===== src/rtl/uart_bus_master_if.sv =====
// uart_bus_master_if: RX/TX byte-stream handshakes and MMIO bus signals of the bridge
interface uart_bus_master_if #(
  parameter int ADDR_W = 26
);
  logic [7:0]        i_rx_data;
  logic              i_rx_valid;
  logic              o_rx_ready;
  logic [7:0]        o_tx_data;
  logic              o_tx_valid;
  logic              i_tx_ready;
  logic [ADDR_W-1:0] o_addr;
  logic [31:0]       o_data;
  logic [3:0]        o_byte_we;
  logic              o_read_en;
  logic [31:0]       i_data;
  logic              o_busy;

  modport master (
    input  i_rx_data, i_rx_valid, i_tx_ready, i_data,
    output o_rx_ready, o_tx_data, o_tx_valid, o_addr, o_data, o_byte_we, o_read_en, o_busy
  );

  modport slave (
    output i_rx_data, i_rx_valid, i_tx_ready, i_data,
    input  o_rx_ready, o_tx_data, o_tx_valid, o_addr, o_data, o_byte_we, o_read_en, o_busy
  );
endinterface


===== src/rtl/uart_bus_master.sv =====
// uart_bus_master: turns UART command bytes into single 32-bit MMIO reads/writes and streams back ack/read data
module uart_bus_master #(
  parameter int ADDR_W         = 26,
  parameter int READ_LATENCY   = 1,
  parameter int TIMEOUT_CYCLES = 2500000
) (
  input logic               i_clk,
  input logic               i_rst_n,
  uart_bus_master_if.master bus
);
  localparam int TW = $clog2(TIMEOUT_CYCLES + 1);
  localparam logic [7:0] OP_WR   = 8'h57;
  localparam logic [7:0] OP_RD   = 8'h52;
  localparam logic [7:0] RSP_ACK = 8'h4B;
  localparam logic [7:0] RSP_ERR = 8'h3F;

  typedef enum logic [2:0] {
    S_IDLE, S_ADDR, S_DATA, S_BUS_WR, S_BUS_RD, S_WAIT_RD, S_RESP
  } state_t;

  state_t            r_state;
  logic              r_is_wr;
  logic [1:0]        r_cnt;
  logic [31:0]       r_addr;
  logic [31:0]       r_data;
  logic [23:0]       r_resp;
  logic [1:0]        r_left;
  logic [TW-1:0]     r_tmo;
  logic [1:0]        r_lat;
  logic              r_rx_ready;
  logic              r_tx_valid;
  logic [7:0]        r_tx_data;
  logic [ADDR_W-1:0] r_addr_out;
  logic [31:0]       r_data_out;
  logic [3:0]        r_byte_we;
  logic              r_read_en;

  logic        w_rx_fire;
  logic        w_tx_fire;
  logic        w_tmo_hit;
  logic        w_lat_hit;
  logic [31:0] w_addr_next;
  logic [31:0] w_data_next;
  logic        w_unused;

  assign w_rx_fire   = bus.i_rx_valid && r_rx_ready;
  assign w_tx_fire   = r_tx_valid && bus.i_tx_ready;
  assign w_tmo_hit   = r_tmo == TW'(TIMEOUT_CYCLES - 1);
  assign w_lat_hit   = r_lat == 2'(READ_LATENCY - 1);
  assign w_addr_next = {bus.i_rx_data, r_addr[31:8]};
  assign w_data_next = {bus.i_rx_data, r_data[31:8]};
  assign w_unused    = &{1'b0, r_addr};

  assign bus.o_rx_ready = r_rx_ready;
  assign bus.o_tx_valid = r_tx_valid;
  assign bus.o_tx_data  = r_tx_data;
  assign bus.o_addr     = r_addr_out;
  assign bus.o_data     = r_data_out;
  assign bus.o_byte_we  = r_byte_we;
  assign bus.o_read_en  = r_read_en;
  assign bus.o_busy     = r_state != S_IDLE;

  // Command FSM: collects opcode/address/data LSB first, issues one bus strobe, then drains the response bytes
  always_ff @(posedge i_clk or negedge i_rst_n) begin
    if (!i_rst_n) begin
      r_state    <= S_IDLE;
      r_is_wr    <= 1'b0;
      r_cnt      <= '0;
      r_addr     <= '0;
      r_data     <= '0;
      r_resp     <= '0;
      r_left     <= '0;
      r_tmo      <= '0;
      r_lat      <= '0;
      r_rx_ready <= 1'b0;
      r_tx_valid <= 1'b0;
      r_tx_data  <= '0;
      r_addr_out <= '0;
      r_data_out <= '0;
      r_byte_we  <= '0;
      r_read_en  <= 1'b0;
    end else begin
      case (r_state)
        S_IDLE: begin
          r_rx_ready <= 1'b1;
          r_cnt      <= '0;
          r_tmo      <= '0;
          if (w_rx_fire) begin
            if (bus.i_rx_data == OP_WR || bus.i_rx_data == OP_RD) begin
              r_is_wr <= bus.i_rx_data == OP_WR;
              r_state <= S_ADDR;
            end else begin
              r_rx_ready <= 1'b0;
              r_tx_valid <= 1'b1;
              r_tx_data  <= RSP_ERR;
              r_left     <= '0;
              r_state    <= S_RESP;
            end
          end
        end
        S_ADDR, S_DATA: begin
          if (w_rx_fire) begin
            r_tmo <= '0;
            r_cnt <= r_cnt + 1'b1;
            if (r_state == S_ADDR) r_addr <= w_addr_next;
            else r_data <= w_data_next;
            if (r_cnt == 2'd3 && r_state == S_DATA) begin
              r_rx_ready <= 1'b0;
              r_addr_out <= r_addr[ADDR_W+1:2];
              r_data_out <= w_data_next;
              r_byte_we  <= 4'hF;
              r_state    <= S_BUS_WR;
            end else if (r_cnt == 2'd3 && !r_is_wr) begin
              r_rx_ready <= 1'b0;
              r_addr_out <= w_addr_next[ADDR_W+1:2];
              r_read_en  <= 1'b1;
              r_state    <= S_BUS_RD;
            end else if (r_cnt == 2'd3) begin
              r_state <= S_DATA;
            end
          end else if (w_tmo_hit) begin
            r_state <= S_IDLE;
          end else begin
            r_tmo <= r_tmo + 1'b1;
          end
        end
        S_BUS_WR: begin
          r_byte_we  <= '0;
          r_tx_valid <= 1'b1;
          r_tx_data  <= RSP_ACK;
          r_left     <= '0;
          r_state    <= S_RESP;
        end
        S_BUS_RD: begin
          r_read_en <= 1'b0;
          r_lat     <= '0;
          r_state   <= S_WAIT_RD;
        end
        S_WAIT_RD: begin
          if (w_lat_hit) begin
            r_tx_data  <= bus.i_data[7:0];
            r_resp     <= bus.i_data[31:8];
            r_left     <= 2'd3;
            r_tx_valid <= 1'b1;
            r_state    <= S_RESP;
          end else begin
            r_lat <= r_lat + 1'b1;
          end
        end
        S_RESP: begin
          if (w_tx_fire && r_left == '0) begin
            r_tx_valid <= 1'b0;
            r_rx_ready <= 1'b1;
            r_state    <= S_IDLE;
          end else if (w_tx_fire) begin
            r_tx_data <= r_resp[7:0];
            r_resp    <= {8'h00, r_resp[23:8]};
            r_left    <= r_left - 1'b1;
          end
        end
        default: r_state <= S_IDLE;
      endcase
    end
  end
endmodule


===== src/flat_wrapper.sv =====
// flat-port wrapper written by rule: the top's interface ports become plain ports
module uart_bus_master_flat 
#(
  parameter int ADDR_W         = 26,
  parameter int READ_LATENCY   = 1,
  parameter int TIMEOUT_CYCLES = 2500000
)
  (i_clk, i_rst_n, bus_i_rx_data, bus_i_rx_valid, bus_i_tx_ready, bus_i_data, bus_o_rx_ready, bus_o_tx_data, bus_o_tx_valid, bus_o_addr, bus_o_data, bus_o_byte_we, bus_o_read_en, bus_o_busy);
  uart_bus_master_if #(.ADDR_W(ADDR_W)) bus_i ();
  input logic i_clk;
  input logic i_rst_n;
  input wire logic [$bits(bus_i.i_rx_data)-1:0] bus_i_rx_data;
  input wire logic [$bits(bus_i.i_rx_valid)-1:0] bus_i_rx_valid;
  input wire logic [$bits(bus_i.i_tx_ready)-1:0] bus_i_tx_ready;
  input wire logic [$bits(bus_i.i_data)-1:0] bus_i_data;
  output wire logic [$bits(bus_i.o_rx_ready)-1:0] bus_o_rx_ready;
  output wire logic [$bits(bus_i.o_tx_data)-1:0] bus_o_tx_data;
  output wire logic [$bits(bus_i.o_tx_valid)-1:0] bus_o_tx_valid;
  output wire logic [$bits(bus_i.o_addr)-1:0] bus_o_addr;
  output wire logic [$bits(bus_i.o_data)-1:0] bus_o_data;
  output wire logic [$bits(bus_i.o_byte_we)-1:0] bus_o_byte_we;
  output wire logic [$bits(bus_i.o_read_en)-1:0] bus_o_read_en;
  output wire logic [$bits(bus_i.o_busy)-1:0] bus_o_busy;
  assign bus_i.i_rx_data = bus_i_rx_data;
  assign bus_i.i_rx_valid = bus_i_rx_valid;
  assign bus_i.i_tx_ready = bus_i_tx_ready;
  assign bus_i.i_data = bus_i_data;
  assign bus_o_rx_ready = bus_i.o_rx_ready;
  assign bus_o_tx_data = bus_i.o_tx_data;
  assign bus_o_tx_valid = bus_i.o_tx_valid;
  assign bus_o_addr = bus_i.o_addr;
  assign bus_o_data = bus_i.o_data;
  assign bus_o_byte_we = bus_i.o_byte_we;
  assign bus_o_read_en = bus_i.o_read_en;
  assign bus_o_busy = bus_i.o_busy;
  uart_bus_master #(.ADDR_W(ADDR_W), .READ_LATENCY(READ_LATENCY), .TIMEOUT_CYCLES(TIMEOUT_CYCLES)) u_core (.i_clk(i_clk), .i_rst_n(i_rst_n), .bus(bus_i));
endmodule

===== config.mk =====
export PLATFORM = ihp-sg13g2
export DESIGN_NAME = uart_bus_master_flat
export DESIGN_NICKNAME = d
export VERILOG_FILES = /design/src/rtl/uart_bus_master_if.sv /design/src/rtl/uart_bus_master.sv /design/src/flat_wrapper.sv
export SDC_FILE = /design/constraint.sdc
export NUM_CORES = 1
export LEC_CHECK = 0
export BUFFER_PORTS_ARGS = -buffer_cell sg13g2_buf_2
export CAP_MARGIN = 30
export CORE_ASPECT_RATIO = 2
export CORE_MARGIN = 24
export CORE_UTILIZATION = 40
export DETAILED_ROUTE_END_ITERATION = 10
export PLACE_DENSITY = 0.66
export REMOVE_ABC_BUFFERS = 1
export SYNTH_ARGS = -nofsm -noshare
export SYNTH_HDL_FRONTEND = slang
export SYNTH_SLANG_ARGS = --single-unit
export TNS_END_PERCENT = 100

===== constraint.sdc =====
create_clock -name i_clk -period 3.5 [get_ports i_clk]
set_input_delay 1.05 -clock i_clk [delete_from_list [all_inputs] [get_ports i_clk]]
set_output_delay 1.05 -clock i_clk [all_outputs]
set_load 0.005 [all_outputs]

==> impl_results.md, run 1 <==
* Status: finished with violations
* Failing checks: fanout limit
* DRC viols at 0
* Worst min-delay path category: reg -> reg
* Fin. Hold Viols at 0
* Number of buffers created by CTS at a little under 50
* Bufs and invs on worst path at 3
* CP Cell Sequence: buf_1, nor3_1, inv_1, buf_2
* Vias in the first global route at 6115
* Max-slew violation count at 0
* CTS Buffer Depth at 3
* Num tapcells at 0
* Area of the multi-input gates at between 5000 and 6000 um^2
* Port bufs at 117
* Slowest stage delay, CP at between 200 and 250 ps
* Clock Latency Late Sink at between 300 and 400 ps
* Largest net degree at the start of global routing at 17
* Synth top area share at 0.5851
* Max-fanout violation count at 1
* First-pass GRT wire length at around 44000 um
* Share of cells above drive strength 1 at 0.1725
* GRT Total Usage at 0.06519
* Slew margin rel. at 0.7915
* Crit path from: u_core.r_state[0]
* CTS sink count at 180
* Root buffer cell: buf_8
* Worst path arrival time at 1190 ps
* Leak pwr at roughly 1300 nW
* Most frequent cells in the layout: dfrbpq_1 (180), buf_2 (121), mux2_1 (97)
* Die Span Y at 322.5 um
* Post-CTS setup buffer count at 0
* Worst-margin pin slew at between 500 and 600 ps
* 1st-iter DRT viols at 302
* Final ANT Viol Nets at 0
* Endpoints failing setup at 0
* Yosys cell types at 28
* Cell Pwr Density at between 300 and 400 nW/um^2
* # rows at 71
* Setup WS post-layout at 1263 ps
* Post-CTS Hold Fix Bufs at 0
* Worst-path fanout max at 8
* Required time of the critical path at approximately 2500 ps
* Die area at ~60000 um^2
* #FFs+latches synth at 180
* Nature of the critical path endpoint: output pin
* Pwr Total at roughly 7 mW
* Grt ovf at 0
* Synthesized area at approximately 15000 um^2
* Final net count at between 1000 and 1500
* WL final at 28420 um
* Pre-CTS setup slack at between 800 and 900 ps
* Chip Width at roughly 190 um
* Area delta synth->final at 18.70%
* Avg WL per Cell at ~29 um
* Most common cell after layout, fill and taps aside: dfrbpq_1
* Fmax at around 450 MHz
* Worst r2r src: u_core.r_state[2]
* Sequential-to-total area share from yosys stat at 0.5851
* CTS tree: built
* Crit share post-route at 0.6393
* Crit-path slowest cell: dfrbpq_1
* Fill cell count at around 2100
* Core area at roughly 37000 um^2
* Post-CTS resize count at 0
* CTS clk-pin slew, worst paths at around 30 ps
* Register cell area after layout at a little under 9000 um^2
* Initial Util at 0.4105
* Post-DP HPWL at approximately 22000 um
* Fin util at 0.4872
* Tmin final at around 2200 ps
* Gate count after technology mapping at roughly 800
* CP top delay family: buffers and inverters
* IO Pins at approximately 120
* Clk_skew at approximately 13 ps
* GP Congestion at about 0.52
* Hold path startpoint: u_core.r_resp[23]
* Yosys warnings at 1
* Vias after detailed routing at about 6000
* Max IR drop VDD at a little over 8 mV
* Max-capacitance violation count at 0
* Cell taking the most area after synthesis: dfrbpq_1
* Setup CP Type: reg -> out
* Largest cells by area after synthesis: dfrbpq_1 (59%), mux2_1 (12%), o21ai_1 (3.7%), a21oi_1 (3.7%), nand2_1 (3.6%)
* Via density per instance at 6.001
* Startpoint Class: flip-flop
* RSZ-0062 raised after global routing: no
* N_diodes at 0
* Avg Inst Size Synth at around 19 um^2
* Initial antenna violation count at 0
* DRT Pass-1 Iters at 4
* CTS H-Tree Depth at 5
==> kinds of logic after synthesis <==
kind of cell           share of synthesized area
XOR/XNOR                                 0.01252
AND/OR/NAND/NOR                           0.1456
buffers and inverters                    0.04178
AO/OA/AOI/OAI                            0.09821
flip-flops                                0.5851
multiplexers                              0.1168
==> stage by stage <==
stage / hold slack (ps) / setup TNS, ps / cells / instance area, um^2
6_report: 276.6 / 0 / 997 / 17890
5_1_grt: 294.6 / 0 / 997 / 17890
4_1_cts: 279.6 / 0 / 997 / 17890
3_5_place_dp: 271.7 / 0 / 936 / 16320
3_3_place_gp: 268.2 / 0 / 936 / 16320
2_1_floorplan: 259.1 / -14300 / 730 / 14600
==> final cells by class <==
type,count,area share
clock buffer,49,0.08409
clock inverter,12,0.003651
inverter,30,0.009129
multi-input combinational,520,0.3143
sequential,180,0.4929
timing repair buffer,206,0.09585
==> final timing paths <==
kind	end	slack, ps	cells past startpoint
max	bus_o_busy	1260	4
min	u_core.r_resp[23]	280	2
max reg2reg	u_core.r_tmo[18]	1690	8
min reg2reg	u_core.r_resp[23]	280	2
max in group asynchronous	u_core.r_addr[22]	1760	4
min in group asynchronous	u_core.r_addr[29]	940	1
==> tightest hold or removal path: cells and delay by family, from the launching register on <==
family        cells  cell delay (ps)
simple gates      2               70
flops             1              170
==> sequential cells by signal, summed over array words and instances (netlist names) <==
name,count
u_core.bus.o_data,32
u_core.r_addr,30
u_core.bus.o_addr,26
u_core.r_data,24
u_core.r_resp,24
u_core.r_tmo,22
u_core.bus.o_tx_data,8
u_core.r_state,3
u_core.r_cnt,2
u_core.r_lat,2
u_core.r_left,2
u_core.bus.o_byte_we,1
u_core.bus.o_read_en,1
u_core.bus.o_rx_ready,1
u_core.bus.o_tx_valid,1
u_core.r_is_wr,1
==> report_power, final <==
group | total [mW] | internal (mW) | switching, mW
clock | 2.02 | 1.37 | 0.653
sequential | 3.74 | 3.50 | 0.235
combinational | 1.18 | 0.563 | 0.613
==> per-layer routing <==
| layer | part of all wire | up-vias | track usage | wire (um) |
|---|---|---|---|---|
| Metal1 | - | 3268 | - | - |
| Metal2 | 0.58 | 2637 | 0.1808 | 16480 |
| Metal3 | 0.39 | 78 | 0.08934 | 11100 |
| Metal4 | 0.030 | 0 | 0.0003746 | 840 |
| Metal5 | 0 | - | 0 | 0 |
==> cell usage after synthesis <==
cell type  count
a21o_1        13
xor2_1         2
nand2b_1      12
a22oi_1       13
nand4_1        7
nor2b_1       30
xnor2_1       11
dfrbpq_1     180
nor2_1        46
buf_4          1
and2_1        20
nand2_1       75
mux2_1        97
and3_1         1
nor3_1        22
inv_1         30
o21ai_1       62
nand3_1       19
nand3b_1       1
buf_8          1
buf_2          8
a21oi_1       61
nor4_2         2
buf_1         49
a221oi_1       4
and4_1         3
nor4_1        11
or2_1          8
Note: power is estimated with default switching activity, not from simulation.
==> run 2, diff against run 1 <==
Clock period 3.5 ns to 2.3 ns, I/O delays scaled along.
==> impl_results.md, run 2 (synthesized netlist as in run 1, its figures left out) <==
* Setup tns final at 0 ps
* RR Endpoint: u_core.bus.o_addr[9]
* Comb pwr share at 0.174
* Area delta synth->final at 19.72%
* Cell Pwr Density at 586.6 nW/um^2
* Max-capacitance violation count at 0
* Vias in the first global route at 6261
* Final ANT Viol Nets at 0
* Worst-margin pin slew at between 600 and 700 ps
* Busiest layer in global routing: Metal2
* Chip Width at around 190 um
* Via density per instance at between 6 and 7
* N_diodes at 0
* Root buffer cell: buf_8
* Placed Area at ~16000 um^2
* Endpoints failing setup at 0
* Worst path arrival time at approximately 1200 ps
* Vias after detailed routing at slightly above 6000
* Slew margin rel. at 0.7582
* First-pass GRT wire length at ~44000 um
* Slowest stage delay, CP at ~170 ps
* Post-DP HPWL at roughly 22000 um
* Required time of the critical path at 1610 ps
* CP Cell Sequence: buf_1, buf_1, nor3_1, inv_1, buf_2
* Startpoint Class: flip-flop
* Sw Share at 0.2170
* Hold Path Depth at 2
* Post-CTS resize count at 0
* Clk_skew at 6.817 ps
* Tmin final at ~1800 ps
* CTS tree: built
* GP Congestion at roughly 0.52
* Core area at 36710 um^2
* CTS Buffer Depth at 3
* Avg WL per Cell at between 20 and 30 um
* Worst min-delay path category: reg -> reg
* Fin. Hold Viols at 0
* Port bufs at between 100 and 150
* Switching pwr at about 2.3 mW
* Fill cell count at ~2100
* Reg power frac at 0.536
* R2R cell count at 8
* Largest net degree at the start of global routing at 17
* Crit-path slowest cell: dfrbpq_1
* Most frequent cells in the layout: dfrbpq_1 (180), buf_2 (126), buf_1 (100)
* Pint at around 8.3 mW
* Max reg flops at 32
* Post-CTS Hold Fix Bufs at 0
* Most common cell after layout, fill and taps aside: dfrbpq_1
* Hold path startpoint: u_core.r_resp[19]
* Crit share post-route at 0.8005
* GRT Total Usage at 0.06622
* Max-fanout violation count at 1
* Leak pwr at between 1000 and 1500 nW
* Clk pwr share at 0.290
* Bufs and invs on worst path at 4
* Fmax at roughly 540 MHz
* Nature of the critical path endpoint: output pin
* Number of buffers created by CTS at a little under 50
* Metal4 Use GR at 0.001199
* 1st-iter DRT viols at slightly above 300
* Die Span Y at 322.5 um
* Worst r2r src: u_core.r_state[0]
* Status: finished with violations
* WL final at around 29000 um
* Endpoint, Worst Hold: u_core.r_resp[19]
* Share of cells above drive strength 1 at 0.1740
* Max-slew violation count at 0
* Metal3 global-route usage at 0.08670
* CTS clk-pin slew, worst paths at around 30 ps
* Post-CTS setup buffer count at 0
* RSZ-0062 raised after global routing: no
* Worst-path fanout max at 8
* Max IR drop VDD at 6.898 mV
* CTS H-Tree Depth at 5
* Setup CP Type: reg -> out
* CP top delay family: buffers and inverters
* # rows at 71
* Clock Latency Late Sink at 370 ps
* Initial antenna violation count at 0
* Initial Util at 0.4105
* DRT Pass-1 Iters at 5
* Cell mode on critical path: buf_1
* R2R Setup Slk at about 520 ps
* Grt ovf at 0
* Final net count at between 1000 and 1500
* Failing checks: fanout limit
* Crit path from: u_core.r_state[2]
* CTS sink count at 180
* Num tapcells at 0
* DRC viols at 0
* Fin area at between 15000 and 20000 um^2
* IO Pins at between 100 and 150
* Die area at around 60000 um^2
* Metal2 Usage GRT at 0.1880
## run 2: cell count changes in the layout (fill, tap and decap cells not counted), sizes merged
cell  change
buf      +20
## run 2: per-stage QoR
stage               hold WS (ps)  worst slack (ps)    util  total power, mW  cells
floorplan                  259.1             -1291       -            6.810    730
CTS                        279.7             391.9  0.4914            10.66   1017
finish                     277.0             458.9  0.4914            10.58   1017
global placement           267.1             192.6  0.4485            7.523    955
detailed placement         271.7             162.8  0.4487            7.569    956
global route               294.7             250.4  0.4914            11.07   1017
## run 2: per-layer routing
layer   vias to the layer above  share of wire  wire length, um
Metal5                        -              0                0
Metal3                      132           0.37            10720
Metal2                     2687           0.59            17020
Metal1                     3300              -                -
Metal4                        0          0.032              921
## run 2: how the worst max path moves through the flow
stage / endpoint / slack (ps) / depth (start not counted)
6_report: bus_o_busy / 460 / 5
5_1_grt: u_core.bus.o_addr[9] / 250 / 8
4_1_cts: bus_o_busy / 390 / 5
3_5_place_dp: u_core.bus.o_data[17] / 160 / 7
3_3_place_gp: u_core.bus.o_data[28] / 190 / 7
2_1_floorplan: u_core.r_state[0] / -1290 / 4
## run 2: final cells by class
cell class / instances / area [um^2] / share of cell area
Clock buffer: 49 / 1504 / 0.08337
Sequential cell: 180 / 8818 / 0.4887
Timing Repair Buffer: 226 / 1869 / 0.1036
Clock inverter: 12 / 65.32 / 0.003620
Inverter: 30 / 163.3 / 0.009051
Multi-Input combinational cell: 520 / 5623 / 0.3116
## run 2: tightest hold or removal path, delay by kind of cell (launching register included)
kind / cells / cell delay [ps]
flops: 1 / 170
simple gates: 2 / 80
## run 2: power groups by stage
stage | clock, mW | combinational [mW] | sequential, mW
final | 3.07 | 1.84 | 5.67
after global placement | 0 | 1.83 | 5.70
after floorplan | 0 | 1.17 | 5.64
after global routing | 3.25 | 2.08 | 5.74
after detailed placement | 0 | 1.86 | 5.71
after CTS | 3.12 | 1.87 | 5.68
==> run 3, diff against run 2 <==
Clock period 2.3 ns to 1.9 ns, I/O delays scaled along.
==> impl_results.md, run 3 (synthesized netlist as in run 1, its figures left out) <==
* Status: finished with violations
* Failing checks: fanout limit
* Final ANT Viol Nets at 0
* Avg WL per Cell at between 20 and 30 um
* Area of the multi-input gates at roughly 5600 um^2
* Initial antenna violation count at 0
* Setup CP Type: reg -> out
* GRT Total Usage at 0.06701
* Startpoint Class: flip-flop
* First-pass GRT wire length at 44840 um
* GP Congestion at around 0.53
* Die area at ~60000 um^2
* Pre-CTS setup slack at a little over 80 ps
* Chip Width at between 150 and 200 um
* IO Pins at ~120
* DRT Pass-1 Iters at 4
* Non-Filler Instances at a little over 1000
* Largest net degree at the start of global routing at 17
* Tmin final at ~1700 ps
* Register cell area after layout at about 8800 um^2
* Max reg flops at 32
* Post-DP HPWL at about 22000 um
* Max IR drop VDD at approximately 11 mV
* Share of cells above drive strength 1 at 0.1931
* Max-fanout violation count at 1
* Port bufs at approximately 120
* 1st-iter DRT viols at between 200 and 300
* Required time of the critical path at 1330 ps
* Core area at 36710 um^2
* Max-capacitance violation count at 0
* CTS H-Tree Depth at 5
* Num tapcells at 0
* Worst-margin pin slew at 403.5 ps
* Grt ovf at 0
* Clock Latency Late Sink at approximately 380 ps
* Crit share post-route at 0.8965
* Number of buffers created by CTS at 49
* # rows at just over 70
* Endpoints failing setup at 0
* CTS sink count at 180
* Fill cell count at 2109
* Most common cell after layout, fill and taps aside: dfrbpq_1
* Root buffer cell: buf_8
* WL final at 28810 um
* Final net count at roughly 1000
* Fin util at 0.4937
* Via density per instance at about 6.1
* Placed Area at ~17000 um^2
* Pwr Total at approximately 13 mW
* Worst-path fanout max at 8
* DRC viols at 0
* CTS Buffer Depth at 3
* Most frequent cells in the layout: dfrbpq_1 (180), buf_2 (135), mux2_1 (97)
* Fmax at roughly 590 MHz
* CTS tree: built
* Worst min-delay path category: reg -> reg
* Leak pwr at roughly 1300 nW
* Cell Pwr Density at slightly above 700 nW/um^2
* Vias in the first global route at approximately 6300
* Vias after detailed routing at between 6000 and 7000
* Slew margin rel. at 0.8391
* Post-CTS Hold Fix Bufs at 0
* Fin. Hold Viols at 0
* Initial Util at 0.4105
* N_diodes at 0
* Nature of the critical path endpoint: output pin
* Fin area at approximately 18000 um^2
* Worst path arrival time at between 1000 and 1500 ps
* CTS clk-pin slew, worst paths at 30 ps
* Setup WS post-layout at roughly 200 ps
* Clk_skew at approximately 13 ps
* Hold WS at about 280 ps
* Area delta synth->final at 20.27%
* Placed Cells at ~950
* Max-slew violation count at 0
* Setup tns final at 0 ps
* Die Span Y at approximately 320 um
* RSZ-0062 raised after global routing: no
==> run 3: cell count changes in the layout (fill, tap and decap cells not counted), sizes merged <==
cell	before	now
buf	275	273
==> run 3: worst paths after layout <==
path / end / slack [ps] / start / cells after the start
min reg2reg: u_core.r_resp[16] / 280 / u_core.r_resp[16] / 2
max reg2reg: u_core.r_tmo[21] / 340 / u_core.r_tmo[11] / 6
max: bus_o_busy / 200 / u_core.r_state[2] / 4
max in group asynchronous: u_core.bus.o_data[24] / 870 / i_rst_n / 4
min: u_core.r_resp[16] / 280 / u_core.r_resp[16] / 2
min in group asynchronous: u_core.r_tmo[14] / 530 / i_rst_n / 2
==> run 3: layout make-up <==
class / instances / area share
Sequential cell: 180 / 0.4865
Multi-Input combinational cell: 520 / 0.3106
Timing Repair Buffer: 224 / 0.1073
Clock buffer: 49 / 0.08298
Inverter: 30 / 0.009009
Clock inverter: 12 / 0.003604
==> run 3: routing by layer <==
| metal | part of all wire | up-vias | wire [um] | track usage |
|---|---|---|---|---|
| Metal3 | 0.38 | 115 | 10920 | 0.08740 |
| Metal5 | 0 | - | 0 | 0 |
| Metal2 | 0.59 | 2749 | 17120 | 0.1908 |
| Metal1 | - | 3304 | - | - |
| Metal4 | 0.027 | 0 | 769 | 0.001049 |
==> run 3: worst max-delay path, stage by stage (launching register included) <==
cell,delay [ps]
dfrbpq_1,240
buf_1,170
nor3_2,190
inv_1,60
buf_2,90
==> run 3: power breakdown <==
part	switching, mW	internal, mW	total (mW)
sequential	0.413	6.46	6.87
clock	1.20	2.52	3.72
combinational	1.19	1.10	2.29
total	2.80	10.1	12.9
==> run 3: repair_timing <==
| action | CTS | global route |
|---|---|---|
| setup buffers | 0 | 0 |
| gates resized for setup | 0 | 1 |
| endpoints found under the setup margin | 0 | 1 |
